**src/rtl/baud_gen_frac.sv**
```systemverilog
// Fractional-N oversample/bit tick generator with a shadowed, runtime-loadable divisor.
// Optional BAUD_GEN_CFG_CHECK_EN: rejects div_int < 2 at the handshake and flags cfg_err.

module baud_gen_frac #(
    parameter int unsigned CLK_FREQ   = 50_000_000,
    parameter int unsigned BAUD       = 9600,
    parameter int unsigned OVERSAMPLE = 16,
    parameter int unsigned DIV_W      = 16,
    parameter int unsigned FRAC_W     = 8,
    localparam int unsigned PH_W      = $clog2(OVERSAMPLE)
) (
    input  logic              clk,
    input  logic              rst_n,
    input  logic              en,
    input  logic              resync,
    input  logic              cfg_valid,
    output logic              cfg_ready,
    input  logic [DIV_W-1:0]  cfg_div_int,
    input  logic [FRAC_W-1:0] cfg_div_frac,
    output logic              tick_os,
    output logic              tick_mid,
    output logic              tick_baud,
`ifdef BAUD_GEN_CFG_CHECK_EN
    output logic              cfg_err,
`endif
    output logic [PH_W-1:0]   os_phase
);

    localparam longint unsigned OsRate  = 64'(BAUD) * OVERSAMPLE;
    localparam longint unsigned DefInt  = CLK_FREQ / OsRate;
    localparam longint unsigned DefFrac = ((CLK_FREQ % OsRate) << FRAC_W) / OsRate;

    localparam logic [DIV_W-1:0]  DefIntW  = DIV_W'(DefInt);
    localparam logic [FRAC_W-1:0] DefFracW = FRAC_W'(DefFrac);
    localparam logic [PH_W-1:0]   PhMid    = PH_W'(OVERSAMPLE / 2);
    localparam logic [DIV_W-1:0]  MinDiv   = DIV_W'(2);

    logic [DIV_W-1:0]  cnt_q, cnt_d;
    logic [FRAC_W-1:0] acc_q, acc_d;
    logic [PH_W-1:0]   phase_q, phase_d;
    logic              tick_os_q, tick_os_d;
    logic              tick_mid_q, tick_mid_d;
    logic              tick_baud_q, tick_baud_d;

    logic [DIV_W-1:0]  div_int_q, div_int_d;
    logic [FRAC_W-1:0] div_frac_q, div_frac_d;
    logic [DIV_W-1:0]  sh_int_q, sh_int_d;
    logic [FRAC_W-1:0] sh_frac_q, sh_frac_d;
    logic              sh_pend_q, sh_pend_d;
    logic              apply_q;
    logic              cfg_ready_q, cfg_ready_d;

    logic              apply;
    logic              cfg_xfer;
    logic              cfg_legal;
    logic              wrap;
    logic [FRAC_W:0]   frac_sum;
    logic [DIV_W-1:0]  div_eff;
    logic [DIV_W:0]    period_m1;
    logic [PH_W-1:0]   phase_inc;

    // Carry of the fractional accumulator stretches the current period by one cycle.
    always_comb begin
        frac_sum  = {1'b0, acc_q} + {1'b0, div_frac_q};
        div_eff   = (div_int_q < MinDiv) ? MinDiv : div_int_q;
        period_m1 = {1'b0, div_eff} + {{DIV_W{1'b0}}, frac_sum[FRAC_W]} - (DIV_W + 1)'(1);
        wrap      = ({1'b0, cnt_q} == period_m1);
        phase_inc = phase_q + PH_W'(1);
    end

`ifdef BAUD_GEN_CFG_CHECK_EN
    assign cfg_legal = (cfg_div_int >= MinDiv);
`else
    assign cfg_legal = 1'b1;
`endif

    assign cfg_xfer = cfg_valid && cfg_ready_q;
    // Apply is decided from the boundary alone, so a coincident resync still picks it up.
    assign apply    = sh_pend_q && (!en || (wrap && (phase_inc == '0)));

    always_comb begin
        cnt_d       = cnt_q;
        acc_d       = acc_q;
        phase_d     = phase_q;
        tick_os_d   = 1'b0;
        tick_mid_d  = 1'b0;
        tick_baud_d = 1'b0;
        if (!en) begin
            cnt_d   = '0;
            acc_d   = '0;
            phase_d = '0;
        end else if (resync) begin
            // The resync cycle itself counts as cycle 0 of the fresh period.
            cnt_d   = DIV_W'(1);
            acc_d   = '0;
            phase_d = '0;
        end else if (wrap) begin
            cnt_d       = '0;
            acc_d       = frac_sum[FRAC_W-1:0];
            phase_d     = phase_inc;
            tick_os_d   = 1'b1;
            tick_baud_d = (phase_inc == '0);
            tick_mid_d  = (phase_inc == PhMid);
        end else begin
            cnt_d = cnt_q + DIV_W'(1);
        end
    end

    always_comb begin
        div_int_d   = div_int_q;
        div_frac_d  = div_frac_q;
        sh_int_d    = sh_int_q;
        sh_frac_d   = sh_frac_q;
        sh_pend_d   = sh_pend_q;
        cfg_ready_d = cfg_ready_q;
        if (apply) begin
            div_int_d  = sh_int_q;
            div_frac_d = sh_frac_q;
            sh_pend_d  = 1'b0;
        end
        if (apply_q) begin
            cfg_ready_d = 1'b1;
        end
        if (cfg_xfer && cfg_legal) begin
            sh_int_d    = cfg_div_int;
            sh_frac_d   = cfg_div_frac;
            sh_pend_d   = 1'b1;
            cfg_ready_d = 1'b0;
        end
    end

    always_ff @(posedge clk or negedge rst_n) begin
        if (!rst_n) begin
            cnt_q       <= '0;
            acc_q       <= '0;
            phase_q     <= '0;
            tick_os_q   <= 1'b0;
            tick_mid_q  <= 1'b0;
            tick_baud_q <= 1'b0;
            div_int_q   <= DefIntW;
            div_frac_q  <= DefFracW;
            sh_int_q    <= '0;
            sh_frac_q   <= '0;
            sh_pend_q   <= 1'b0;
            apply_q     <= 1'b0;
            cfg_ready_q <= 1'b1;
        end else begin
            cnt_q       <= cnt_d;
            acc_q       <= acc_d;
            phase_q     <= phase_d;
            tick_os_q   <= tick_os_d;
            tick_mid_q  <= tick_mid_d;
            tick_baud_q <= tick_baud_d;
            div_int_q   <= div_int_d;
            div_frac_q  <= div_frac_d;
            sh_int_q    <= sh_int_d;
            sh_frac_q   <= sh_frac_d;
            sh_pend_q   <= sh_pend_d;
            apply_q     <= apply;
            cfg_ready_q <= cfg_ready_d;
        end
    end

`ifdef BAUD_GEN_CFG_CHECK_EN
    logic cfg_err_q, cfg_err_d;

    always_comb begin
        cfg_err_d = cfg_err_q;
        if (cfg_xfer) begin
            cfg_err_d = !cfg_legal;
        end
    end

    always_ff @(posedge clk or negedge rst_n) begin
        if (!rst_n) begin
            cfg_err_q <= 1'b0;
        end else begin
            cfg_err_q <= cfg_err_d;
        end
    end

    assign cfg_err = cfg_err_q;
`endif

    assign cfg_ready = cfg_ready_q;
    assign tick_os   = tick_os_q;
    assign tick_mid  = tick_mid_q;
    assign tick_baud = tick_baud_q;
    assign os_phase  = phase_q;

endmodule

```
**config.mk**
```make
export PLATFORM = ihp-sg13g2
export DESIGN_NAME = baud_gen_frac
export DESIGN_NICKNAME = d
export VERILOG_FILES = /design/src/rtl/baud_gen_frac.sv
export SDC_FILE = /design/constraint.sdc
export NUM_CORES = 1
export LEC_CHECK = 0
export BUFFER_PORTS_ARGS = -buffer_cell sg13g2_buf_2
export CAP_MARGIN = 0
export CORE_ASPECT_RATIO = 0.7
export CORE_MARGIN = 25
export CORE_UTILIZATION = 44
export DETAILED_ROUTE_END_ITERATION = 12
export SLEW_MARGIN = 20
export SYNTH_ARGS = -nofsm -noshare
export SYNTH_HDL_FRONTEND = slang
export SYNTH_SLANG_ARGS = --single-unit
```
**constraint.sdc**
```tcl
create_clock -name clk -period 3.68 [get_ports clk]
set_input_delay 0.552 -clock clk [delete_from_list [all_inputs] [get_ports clk]]
set_output_delay 0.552 -clock clk [all_outputs]
set_load 0.05 [all_outputs]
```
Word level (Yosys, flattened, before mapping)
Cells that the tools add are included.
{"block": "word_totals", "regBits": 82, "inputBits": 29, "out_inout_bits": 8, "elab_cells": 53}
{"block": "classes", "add_sub_neg": 5, "n_lt_le_gt_ge": 1, "n_eq_ne": 3, "n_mux": 23, "reduce_logical": 8}
{"cell": "$mux W16", "n": 4}
{"cell": "$mux W8", "n": 3}
{"cell": "$add A16 B1 Y17", "n": 1}
{"cell": "$eq A16 B17 Y1", "n": 1}
{"cell": "$sub A17 B1 Y17 const B", "n": 1}
{"cell": "$add A16 B1 Y16 const B", "n": 1}
{"cell": "$lt A16 B2 Y1 const B", "n": 1}
{"cell": "$mux W1", "n": 13}
{"cell": "$mux W4", "n": 3}
{"cell": "$add A8 B8 Y9", "n": 1}
{"cell": "$add A4 B1 Y4 const B", "n": 1}
{"cell": "$eq A4 B4 Y1 const B", "n": 1}
{"cell": "$logic_not A4 Y1", "n": 1}
{"cell": "$reduce_bool A2 Y1", "n": 2}
{"cell": "$logic_and A1 B1 Y1", "n": 3}
{"cell": "$ne A3 B1 Y1 const B", "n": 1}
{"cell": "$logic_not A1 Y1", "n": 1}
{"cell": "$logic_or A1 B1 Y1", "n": 1}

Depth between registers and ports, before layout
Gate-level depths: netlist of run 1.
{"block": "depth", "depth_word": 10, "depth_mapped": 14, "ltp_nobuf": 10}

Worst setup path after synthesis of run 1
OpenSTA, ideal clock, no wires.
{"block": "synth_timing", "path_type": "register to register", "from": "register div_frac_q[1]", "to": "register acc_q[3]", "setup_ns": 0.122, "arrival_ns": 1.769, "required_time_ns": 3.558, "path_slack_ns": 1.789, "path_stages_with_launch": 13, "n_path_buf": 2, "synth_period_minus_slack_ns": 1.891, "cell_sequence": "dfrbpq_1 > or2_1 > a221oi_1 > o21ai_1 > a21oi_2 > o21ai_1 > nor4_2 > nor3_2 > or4_1 > buf_4 > buf_16 > nor3_2 > mux2_1"}
{"block": "synth_between", "elab_chain_len": 5}
{"item": "start, declared", "line": "46", "source": "logic [FRAC_W-1:0] div_frac_q, div_frac_d;"}
{"item": "start signal, assigned", "line": "141", "source": "div_frac_q <= DefFracW;"}
{"item": "start signal, assigned", "line": "155", "source": "div_frac_q <= div_frac_d;"}
{"item": "$add A8 B8 Y9 (*)", "line": "64", "source": "frac_sum = {1'b0, acc_q} + {1'b0, div_frac_q};"}
{"item": "$add A16 B1 Y17", "line": "66", "source": "period_m1 = {1'b0, div_eff} + {{DIV_W{1'b0}}, frac_sum[FRAC_W]} - (DIV_W + 1)'(1);"}
{"item": "$sub A17 B1 Y17", "line": "66"}
{"item": "$eq A16 B17 Y1", "line": "67", "source": "wrap = ({1'b0, cnt_q} == period_m1);"}
{"item": "$ne A3 B1 Y1 (no source line)"}
{"item": "end signal, assigned", "line": "135", "source": "acc_q <= '0;"}
{"item": "end signal, assigned", "line": "149", "source": "acc_q <= acc_d;"}
{"item": "end, declared", "line": "39", "source": "logic [FRAC_W-1:0] acc_q, acc_d;"}
Every way passes the cells marked *; elsewhere a longest branch is shown, timed or not. The select of a mux whose other input is x is not followed.
A chain may end at the register's enable or synchronous reset.

Final worst setup path of run 1
{"block": "layout_timing", "from": "register acc_q[0]", "to": "register div_frac_q[5]"}
{"block": "layout_between", "elab_chain_len": 7}
{"item": "$add A8 B8 Y9", "line": "64"}
{"item": "$add A16 B1 Y17", "line": "66"}
{"item": "$sub A17 B1 Y17", "line": "66"}
{"item": "$eq A16 B17 Y1", "line": "67"}
{"item": "$logic_and A1 B1 Y1", "line": "79", "source": "assign apply = sh_pend_q && (!en || (wrap && (phase_inc == '0)));"}
{"item": "$logic_or A1 B1 Y1", "line": "79"}
{"item": "$logic_and A1 B1 Y1", "line": "79"}
Every way passes these cells.

==> impl_metrics.tcl, run 1 <==
set metrics [dict create \
    cp-end-kind "flop" \
    grt_usage_pct 6.752 \
    total_power_mw 3.069 \
    dp_cells 671 \
    synth-seq-cells 82 \
    hp-class "flop to flop" \
    stdcell_count 702 \
    metal2_length_um 8993 \
    cts_buffer_depth 2 \
    path_max_fanout 8 \
    setup_viol 0 \
    p_switching_mw 0.7112 \
    cts-resized-gates 0 \
    yosys.area.top_type "dfrbpq_1" \
    cts_root_buf "buf_8" \
    synth_comb_area_leader "simple AND/OR/NAND/NOR gates" \
    fp.coreArea_mm2 0.02171 \
    yosysTopAreaCellShare_pct 40.27 \
    critPathRequiredTime_ns 3.86 \
    power_frac_comb_pct 16.1 \
    dr.max_layer_used "Metal4" \
    clock_latency_ns 0.29 \
    grt_pass1_wl_um 32210 \
    final_area_mm2 0.01087 \
    syn_to_final_growth_pct 8.985 \
    vias 4781 \
    r2r_cells 13 \
    grt_pass1_vias 4992 \
    wl_metal4_um 738 \
    synthTopCellsByCount "82 x dfrbpq_1, 53 x nor3_1, 52 x nor2_1" \
    path_clk_slew_ns 0.03 \
    yosysMostFrequentCell "dfrbpq_1" \
    p_seq_share_pct 52.3 \
    htreeDepth 4 \
    maxCapViolCount 0 \
    hpwl_um 15470 \
    synthFlopType "dfrbpq_1" \
    taps 0 \
    finalWeightedCongestion 0.4755 \
    finalWirelength_um 19940 \
    path_class "flop to flop" \
    postCtsSetupBuffers 0 \
    drtAntennaViolNets 0 \
    synth.cell_area_mm2 0.009976 \
    wl_metal3_um 10210 \
    syn_inst 635 \
    p_leak_nw 735.0 \
    clkPwrFrac_pct 31.5 \
    startpoint_type "flop" \
    die_y_um 176.0 \
    place_area_mm2 0.01005 \
    drcViolationCount 0 \
    drv_slew 0 \
    synthTopCellsByArea "dfrbpq_1 40%, mux2_1 7.1%, nor3_1 4.8%" \
    synth-simple-area-share_pct 30.30 \
    grt_max_degree 17 \
    max_slew.worst_pin.slew_ns 0.4564 \
    nets 719 \
    critPathArrivalTime_ns 2.90 \
    port_buffers 36 \
    setup_tns_ns 0 \
    min_path_cells 1 \
    endpoint "div_frac_q[5]" \
    fanout_violations 1 \
    cts_tree "built" \
    final.setup_skew_ns 0.004398 \
    cts_made_buffers 17 \
    synthMuxAreaShare_pct 7.093 \
    drt_iter0_drc 334 \
    dieArea_mm2 0.04047 \
    finalHoldViolCount 0 \
    status "finished, violations left" \
    wl_per_cell_um 28.40 \
    cts.hold.buffers_added 0 \
    min_period_ns 2.724 \
    die_w_um 230.0 \
    internal_power_mw 2.357 \
    relSlewSlack_pct 81.80 \
    reg2reg_to "div_frac_q[5]" \
    period_share_pct 74.02 \
    fill_cells 1255 \
    antenna_found_initial 0 \
    grt-ovfl-total 0 \
    setup.worst_path.start "acc_q[0]" \
    timing.rr.start "acc_q[0]" \
    violations "fanout limit" \
    r2r_setup_slack_ns 0.96 \
    vdd_drop_max_mv 3.676 \
    drtPass1Iterations 4 \
    avgSynthCellArea_um2 15.71 \
    ys_seq_area_share_pct 40.27 \
    synth_compound_area_share_pct 9.949 \
    yosysWarnings 1 \
    synth-xor-area-share_pct 4.365 \
    netlist-cell-type-count 35 \
    synth_nets 664 \
    powerDensity_mw_per_mm2 282.2 \
    row_count 32 \
    pin_count 37 \
    timing.fmax_mhz 367.1 \
    routed_via_density 6.811 \
    start_util_pct 45.94 \
    diodes 0 \
    drive_above_1_share_pct 10.26 \
    grt_setup_unrepaired "no" \
    cts.sinks 82 \
    swShare_pct 23.18 \
]
-- worst max-delay path: stages (launching register included) --
cell and delay, ns:
dfrbpq_1 0.19, nor2b_2 0.14, a221oi_1 0.14, o21ai_1 0.27, a21oi_2 0.18, o21ai_1 0.23
nand4_1 0.15, nand4_1 0.08, nand3_1 0.39, buf_1 0.26, buf_1 0.18, buf_1 0.17
nor3_1 0.13, nand3b_1 0.09
-- cells in the final DEF (no fill, tap or decap), drive strengths merged, types with 6 or more instances in the layout --
cell type,instances
nor4,6
nand2,26
xnor2,17
buf,110
nand3b,23
dfrbpq,82
inv,38
a21oi,11
nand3,49
xor2,13
a221oi,28
nor2b,21
nor3,65
a21o,10
and2,29
or2,6
nor2,53
nand4,13
mux2,39
nand2b,11
o21ai,39
-- logic make-up (layout without fill, tap and decap cells) --
| family | Yosys count | count (layout) |
|---|---|---|
| mux | 39 | 39 |
| xor+xnor | 30 | 30 |
| buf+inv | 81 | 148 |
| simple gates | 315 | 315 |
| compound gates | 88 | 88 |
| flops | 82 | 82 |
-- registers in the layout (all words and copies together), names as in the netlist --
name / flops
tick_baud: 1
sh_pend_q: 1
os_phase: 4
cnt_q: 16
tick_os: 1
sh_int_q: 16
apply_q: 1
div_frac_q: 8
acc_q: 8
tick_mid: 1
cfg_ready: 1
div_int_q: 16
sh_frac_q: 8
-- power by group through the flow --
stage          Combinational, mW  Sequential, mW  Clock (mW)
3_5_place_dp               0.488            1.62           0
4_1_cts                    0.491            1.61       0.982
5_1_grt                    0.551            1.63        1.02
3_3_place_gp               0.472            1.61           0
6_report                   0.495            1.61       0.967
2_1_floorplan              0.412            1.53           0
-- per-layer routing --
metal / vias to the layer above / GRT usage, %
Metal5: - / 0
Metal4: 0 / 0.1079
Metal3: 150 / 12.61
Metal2: 2212 / 14.42
Metal1: 2419 / -
-- layout make-up --
type                            instances  area, um^2  share of cell area [%]
Clock inverter                         14       76.20                  0.7009
Inverter                               24       130.6                   1.202
Clock buffer                           17       749.3                   6.893
Timing Repair Buffer                   93       740.3                   6.809
Sequential cell                        82        4017                   36.95
Multi-Input combinational cell        472        5158                   47.45
-- through the flow --
stage / utilization [%] / hold slack, ns / setup slack (ns)
after floorplan: - / 0.2376 / 1.789
after global placement: 46.27 / 0.2517 / 1.115
after detailed placement: 46.27 / 0.2566 / 1.001
after CTS: 50.07 / 0.2614 / 0.9840
after global routing: 50.07 / 0.2871 / 0.6937
final: 50.07 / 0.2562 / 0.9560
-- worst min path at each step --
stage / start / end / slack [ns]
3_3_place_gp: apply_q / cfg_ready / 0.25
5_1_grt: apply_q / cfg_ready / 0.29
4_1_cts: apply_q / cfg_ready / 0.26
3_5_place_dp: apply_q / cfg_ready / 0.26
2_1_floorplan: apply_q / cfg_ready / 0.24
6_report: apply_q / cfg_ready / 0.26
No activity file was read; power rests on OpenSTA's default activity.
==> run 2: changes to the inputs <==
==> constraint.sdc (replaced) <==
create_clock -name clk -period 2.7 [get_ports clk]
set_input_delay 0.405 -clock clk [delete_from_list [all_inputs] [get_ports clk]]
set_output_delay 0.405 -clock clk [all_outputs]
set_load 0.05 [all_outputs]
==> run 2 against run 1 <==
The run still ends with fanout limit unresolved. First-iteration DRC count is 7.2% higher. Count of clock-buffer cells in the layout stayed put. Register-to-register slack worse by 0.74 ns. Power is 37% higher. Critical path depth is 1 lower. Clock skew up 0.0046 ns. Fmax rose by 9.8%. Sequential share of layout area fell by 0.17 points. Worst hold slack improved by 0.013 ns. Largest cell class unchanged.
==> impl_metrics.tcl, run 2 (synthesis results as in run 1) <==
set metrics [dict create \
    path_class "flop to flop" \
    row_count 32 \
    p_switching_mw 0.9756 \
    path_clk_slew_ns 0.03 \
    fill_cells 1235 \
    die_y_um 176.0 \
    mostFrequentLayoutCell "dfrbpq_1" \
    drv_slew 0 \
    power_frac_comb_pct 16.2 \
    cts_buffer_depth 2 \
    max_stage_delay_ns 0.36 \
    swShare_pct 23.29 \
    startpoint_type "flop" \
    timing.fmax_mhz 403.0 \
    wl_per_cell_um 28.14 \
    cts-resized-gates 0 \
    setup_tns_ns 0 \
    drtPass1Iterations 4 \
    cts.hold.buffers_added 0 \
    final_area_mm2 0.01092 \
    period_share_pct 91.91 \
    powerDensity_mw_per_mm2 383.5 \
    violations "fanout limit" \
    p_leak_nw 735.4 \
    clkPwrFrac_pct 31.5 \
    reg.largest.list "cnt_q x16, div_int_q x16, sh_int_q x16" \
    hp-class "flop to flop" \
    fp.coreArea_mm2 0.02171 \
    diodes 0 \
    clock_latency_ns 0.30 \
    internal_power_mw 3.213 \
    routed_via_density 6.771 \
    cts_root_buf "buf_8" \
    crit_chain "or2_1, a221oi_1, o21ai_1, a21oi_2, o21ai_1, nor4_2, nor3_2, or4_1, buf_1, buf_1, nor3_1, nand3b_1" \
    grt-ovfl-total 0 \
    fanout_violations 1 \
    cts.sinks 82 \
    maxCapViolCount 0 \
    critPathArrivalTime_ns 2.66 \
    cp-end-kind "flop" \
    pin_count 37 \
    path_max_fanout 8 \
    drtAntennaViolNets 0 \
    max_slew.worst_pin.slew_ns 0.4028 \
    drt_iter0_drc 358 \
    relSlewSlack_pct 83.94 \
    grt_pass1_wl_um 31620 \
    dieArea_mm2 0.04047 \
    finalWirelength_um 19920 \
    p_seq_share_pct 52.3 \
    antenna_found_initial 0 \
    place_area_mm2 0.01010 \
    syn_to_final_growth_pct 9.494 \
    htreeDepth 4 \
    status "finished, violations left" \
    nets 725 \
    grt_usage_pct 6.694 \
    critPathRequiredTime_ns 2.88 \
    dp_cells 677 \
    hpwl_um 15630 \
    grt_max_degree 17 \
    stdcell_count 708 \
    drcViolationCount 0 \
    grt_setup_unrepaired "no" \
    finalWeightedCongestion 0.4791 \
    min_period_ns 2.482 \
    cts_tree "built" \
    final_cell_mix "82 x dfrbpq_1, 62 x buf_1, 53 x nor3_1, 52 x nor2_1, 49 x nand3_1" \
    final.setup_skew_ns 0.008986 \
    taps 0 \
    port_buffers 36 \
    vias 4794 \
    cts_made_buffers 17 \
    drive_above_1_share_pct 10.31 \
    die_w_um 230.0 \
    fin_hold_ws_ns 0.2694 \
    vdd_drop_max_mv 5.397 \
    postCtsSetupBuffers 0 \
    crit_path_top_delay_cell "or4_1" \
    finalHoldViolCount 0 \
    start_util_pct 45.94 \
    setup_viol 0 \
    grt_pass1_vias 4884 \
]
==> run 2: cell count changes in the layout (fill, tap and decap cells not counted) <==
cell / before / now
buf_1: 57 / 62
buf_4: 0 / 1
==> run 2: final timing paths <==
| check | cells past startpoint | slack, ns | end | startpoint |
|---|---|---|---|---|
| hold / removal | 1 | 0.27 | cfg_ready | apply_q |
| hold reg to reg | 1 | 0.27 | cfg_ready | apply_q |
| max in group asynchronous | 3 | 1.79 | div_frac_q[2] | rst_n |
| setup reg to reg | 12 | 0.22 | div_frac_q[5] | div_frac_q[1] |
| min in group asynchronous | 1 | 0.34 | sh_int_q[10] | rst_n |
| setup / recovery | 12 | 0.22 | div_frac_q[5] | div_frac_q[1] |
==> run 2: power by group through the flow <==
stage,combinational [mW],clock [mW],sequential (mW)
after global placement,0.640,0,2.20
after global routing,0.748,1.40,2.23
after CTS,0.669,1.34,2.20
final,0.677,1.32,2.19
after detailed placement,0.664,0,2.21
after floorplan,0.561,0,2.09
==> run 2: layout make-up <==
cell class              instances  area [um^2]  area share, %
flip-flops and latches         82         4017          36.78
clock inverters                14        76.20         0.6977
inverters                      24        130.6          1.196
multi-input cells             472         5158          47.23
repair buffers                 99        791.1          7.243
clock buffers                  17        749.3          6.860
==> run 2: metrics by stage <==
| step | total power, mW | worst slack [ns] | util (%) |
|---|---|---|---|
| 3_3_place_gp | 2.839 | 0.3827 | 46.50 |
| 6_report | 4.189 | 0.2183 | 50.30 |
| 2_1_floorplan | 2.649 | 0.8089 | - |
| 3_5_place_dp | 2.873 | 0.2814 | 46.50 |
| 4_1_cts | 4.203 | 0.2677 | 50.30 |
| 5_1_grt | 4.371 | 0.03392 | 50.30 |
==> run 2: critical path: cells and delay by family (launching register included) <==
| family | cells | cell delay, ns |
|---|---|---|
| AND/OR/NAND/NOR | 6 | 0.98 |
| flip-flops | 1 | 0.22 |
| buffers and inverters | 2 | 0.39 |
| AO/OA/AOI/OAI | 4 | 0.75 |
==> run 2: layer usage <==
layer | share of wire, % | GRT usage [%] | routed length [um]
Metal3 | 51 | 12.48 | 10180
Metal5 | 0.060 | 0 | 12
Metal2 | 46 | 14.30 | 9141
Metal4 | 2.9 | 0.1295 | 586
==> run 3: changes to the inputs <==
--- a/config.mk
+++ b/config.mk
@@ -11,6 +11,7 @@
 export CORE_MARGIN = 25
 export CORE_UTILIZATION = 44
 export DETAILED_ROUTE_END_ITERATION = 12
+export PLACE_DENSITY_LB_ADDON = 0.15
 export SLEW_MARGIN = 20
 export SYNTH_ARGS = -nofsm -noshare
 export SYNTH_HDL_FRONTEND = slang
==> run 3 against run 2 <==
The flow still finishes with violations (fanout limit). Power down 0.19%. Final cell count up 0.42%. Routed wire length up 1.9%. Sequential power about the same. Clock power about the same. Critical path depth unchanged. Critical endpoint is now div_frac_q[1]. Largest cell class unchanged. Highest routed layer unchanged.
==> impl_metrics.tcl, run 3 (synthesis results as in run 1) <==
set metrics [dict create \
    die_y_um 176.0 \
    cts_root_buf "buf_8" \
    finalHoldViolCount 0 \
    grt_pass1_vias 4847 \
    finalWirelength_um 20290 \
    drive_above_1_share_pct 10.27 \
    antenna_found_initial 0 \
    pin_count 37 \
    status "finished, violations left" \
    setup_tns_ns 0 \
    critPathRequiredTime_ns 2.87 \
    startpoint_type "flop" \
    max_slew.worst_pin.slew_ns 0.3637 \
    drtAntennaViolNets 0 \
    violations "fanout limit" \
    utilization_pct 50.38 \
    grt_max_degree 17 \
    p_leak_nw 733.7 \
    mostFrequentLayoutCell "dfrbpq_1" \
    vdd_drop_max_mv 6.148 \
    drcViolationCount 0 \
    drv_slew 0 \
    place_area_mm2 0.01011 \
    hp-class "flop to flop" \
    final_cell_mix "82 x dfrbpq_1, 65 x buf_1, 53 x nor3_1, 52 x nor2_1, 49 x nand3_1" \
    die_w_um 230.0 \
    pre_cts_slack_ns 0.3209 \
    final_area_mm2 0.01094 \
    diodes 0 \
    port_buffers 36 \
    fp.coreArea_mm2 0.02171 \
    drtPass1Iterations 5 \
    cts_made_buffers 17 \
    routed_via_density 6.775 \
    relSlewSlack_pct 85.50 \
    grt_pass1_wl_um 32340 \
    final.setup_skew_ns 0.005988 \
    path_clk_slew_ns 0.03 \
    path_class "flop to flop" \
    clock_latency_ns 0.30 \
    powerDensity_mw_per_mm2 382.2 \
    cts_tree "built" \
    grt_setup_unrepaired "no" \
    grt-ovfl-total 0 \
    cts_buffer_depth 2 \
    hpwl_um 15830 \
    min_period_ns 2.441 \
    row_count 32 \
    cts.hold.buffers_added 0 \
    critPathArrivalTime_ns 2.61 \
    syn_to_final_growth_pct 9.658 \
    start_util_pct 45.94 \
    htreeDepth 4 \
    path_max_fanout 8 \
    taps 0 \
    timing.fmax_mhz 409.7 \
    nets 728 \
    maxCapViolCount 0 \
    vias 4817 \
    reg.largest.list "cnt_q x16, div_int_q x16, sh_int_q x16" \
    fin_ws_ns 0.2593 \
    finalWeightedCongestion 0.4713 \
    cts-resized-gates 0 \
    fanout_violations 1 \
    cts.sinks 82 \
    wl_per_cell_um 28.54 \
    postCtsSetupBuffers 0 \
    grt_usage_pct 6.877 \
    period_share_pct 90.40 \
    setup_viol 0 \
    drt_iter0_drc 274 \
    cp-end-kind "flop" \
    dieArea_mm2 0.04047 \
]
[run 3: cell types whose count changed in the layout (fill, tap and decap cells not counted)]
| cell | delta |
|---|---|
| buf_1 | +3 |
| buf_2 | +1 |
| buf_4 | -1 |
[run 3: final timing paths]
| check | from | to | slack [ns] | depth (start not counted) |
|---|---|---|---|---|
| max reg2reg | div_frac_q[1] | div_frac_q[1] | 0.26 | 12 |
| min reg2reg | apply_q | cfg_ready | 0.26 | 1 |
| min in group asynchronous | rst_n | sh_int_q[7] | 0.36 | 1 |
| max in group asynchronous | rst_n | os_phase[2] | 1.54 | 4 |
| max | div_frac_q[1] | div_frac_q[1] | 0.26 | 12 |
| min | apply_q | cfg_ready | 0.26 | 1 |
[run 3: cell type report]
class | count | area, um^2
clock buffers | 17 | 749.3
clock inverters | 14 | 76.20
fillers | 1244 | 10780
inverters | 24 | 130.6
multi-input cells | 472 | 5158
flip-flops and latches | 82 | 4017
repair buffers | 102 | 807.4
[run 3: where the power goes]
part	switching, mW	total, mW	internal [mW]
logic	0.348	0.672	0.324
registers	0.195	2.18	1.99
clock network	0.423	1.33	0.902
[run 3: worst max-delay path: stages (launching register included)]
cell	delay [ns]
dfrbpq_1	0.23
or2_1	0.14
a221oi_1	0.22
o21ai_1	0.22
a21oi_2	0.20
o21ai_1	0.14
nor4_2	0.15
nor3_2	0.09
or4_1	0.36
buf_1	0.17
buf_1	0.17
o21ai_1	0.13
nand3b_1	0.10
[run 3: metal layers]
layer / routed length [um] / share of wire [%] / vias up / global-route usage (%)
Metal1: - / - / 2443 / -
Metal5: 55 / 0.27 / - / 0
Metal2: 9692 / 48 / 2220 / 15.53
Metal3: 9969 / 49 / 149 / 12.26
Metal4: 576 / 2.8 / 5 / 0
[run 3: through the flow]
step | instances | power, mW | hold WS, ns
floorplan | 635 | 2.649 | 0.2376
detailed placement | 680 | 2.868 | 0.2453
global placement | 680 | 2.845 | 0.2492
finish | 711 | 4.181 | 0.2602
global route | 711 | 4.375 | 0.2693
CTS | 711 | 4.207 | 0.2635
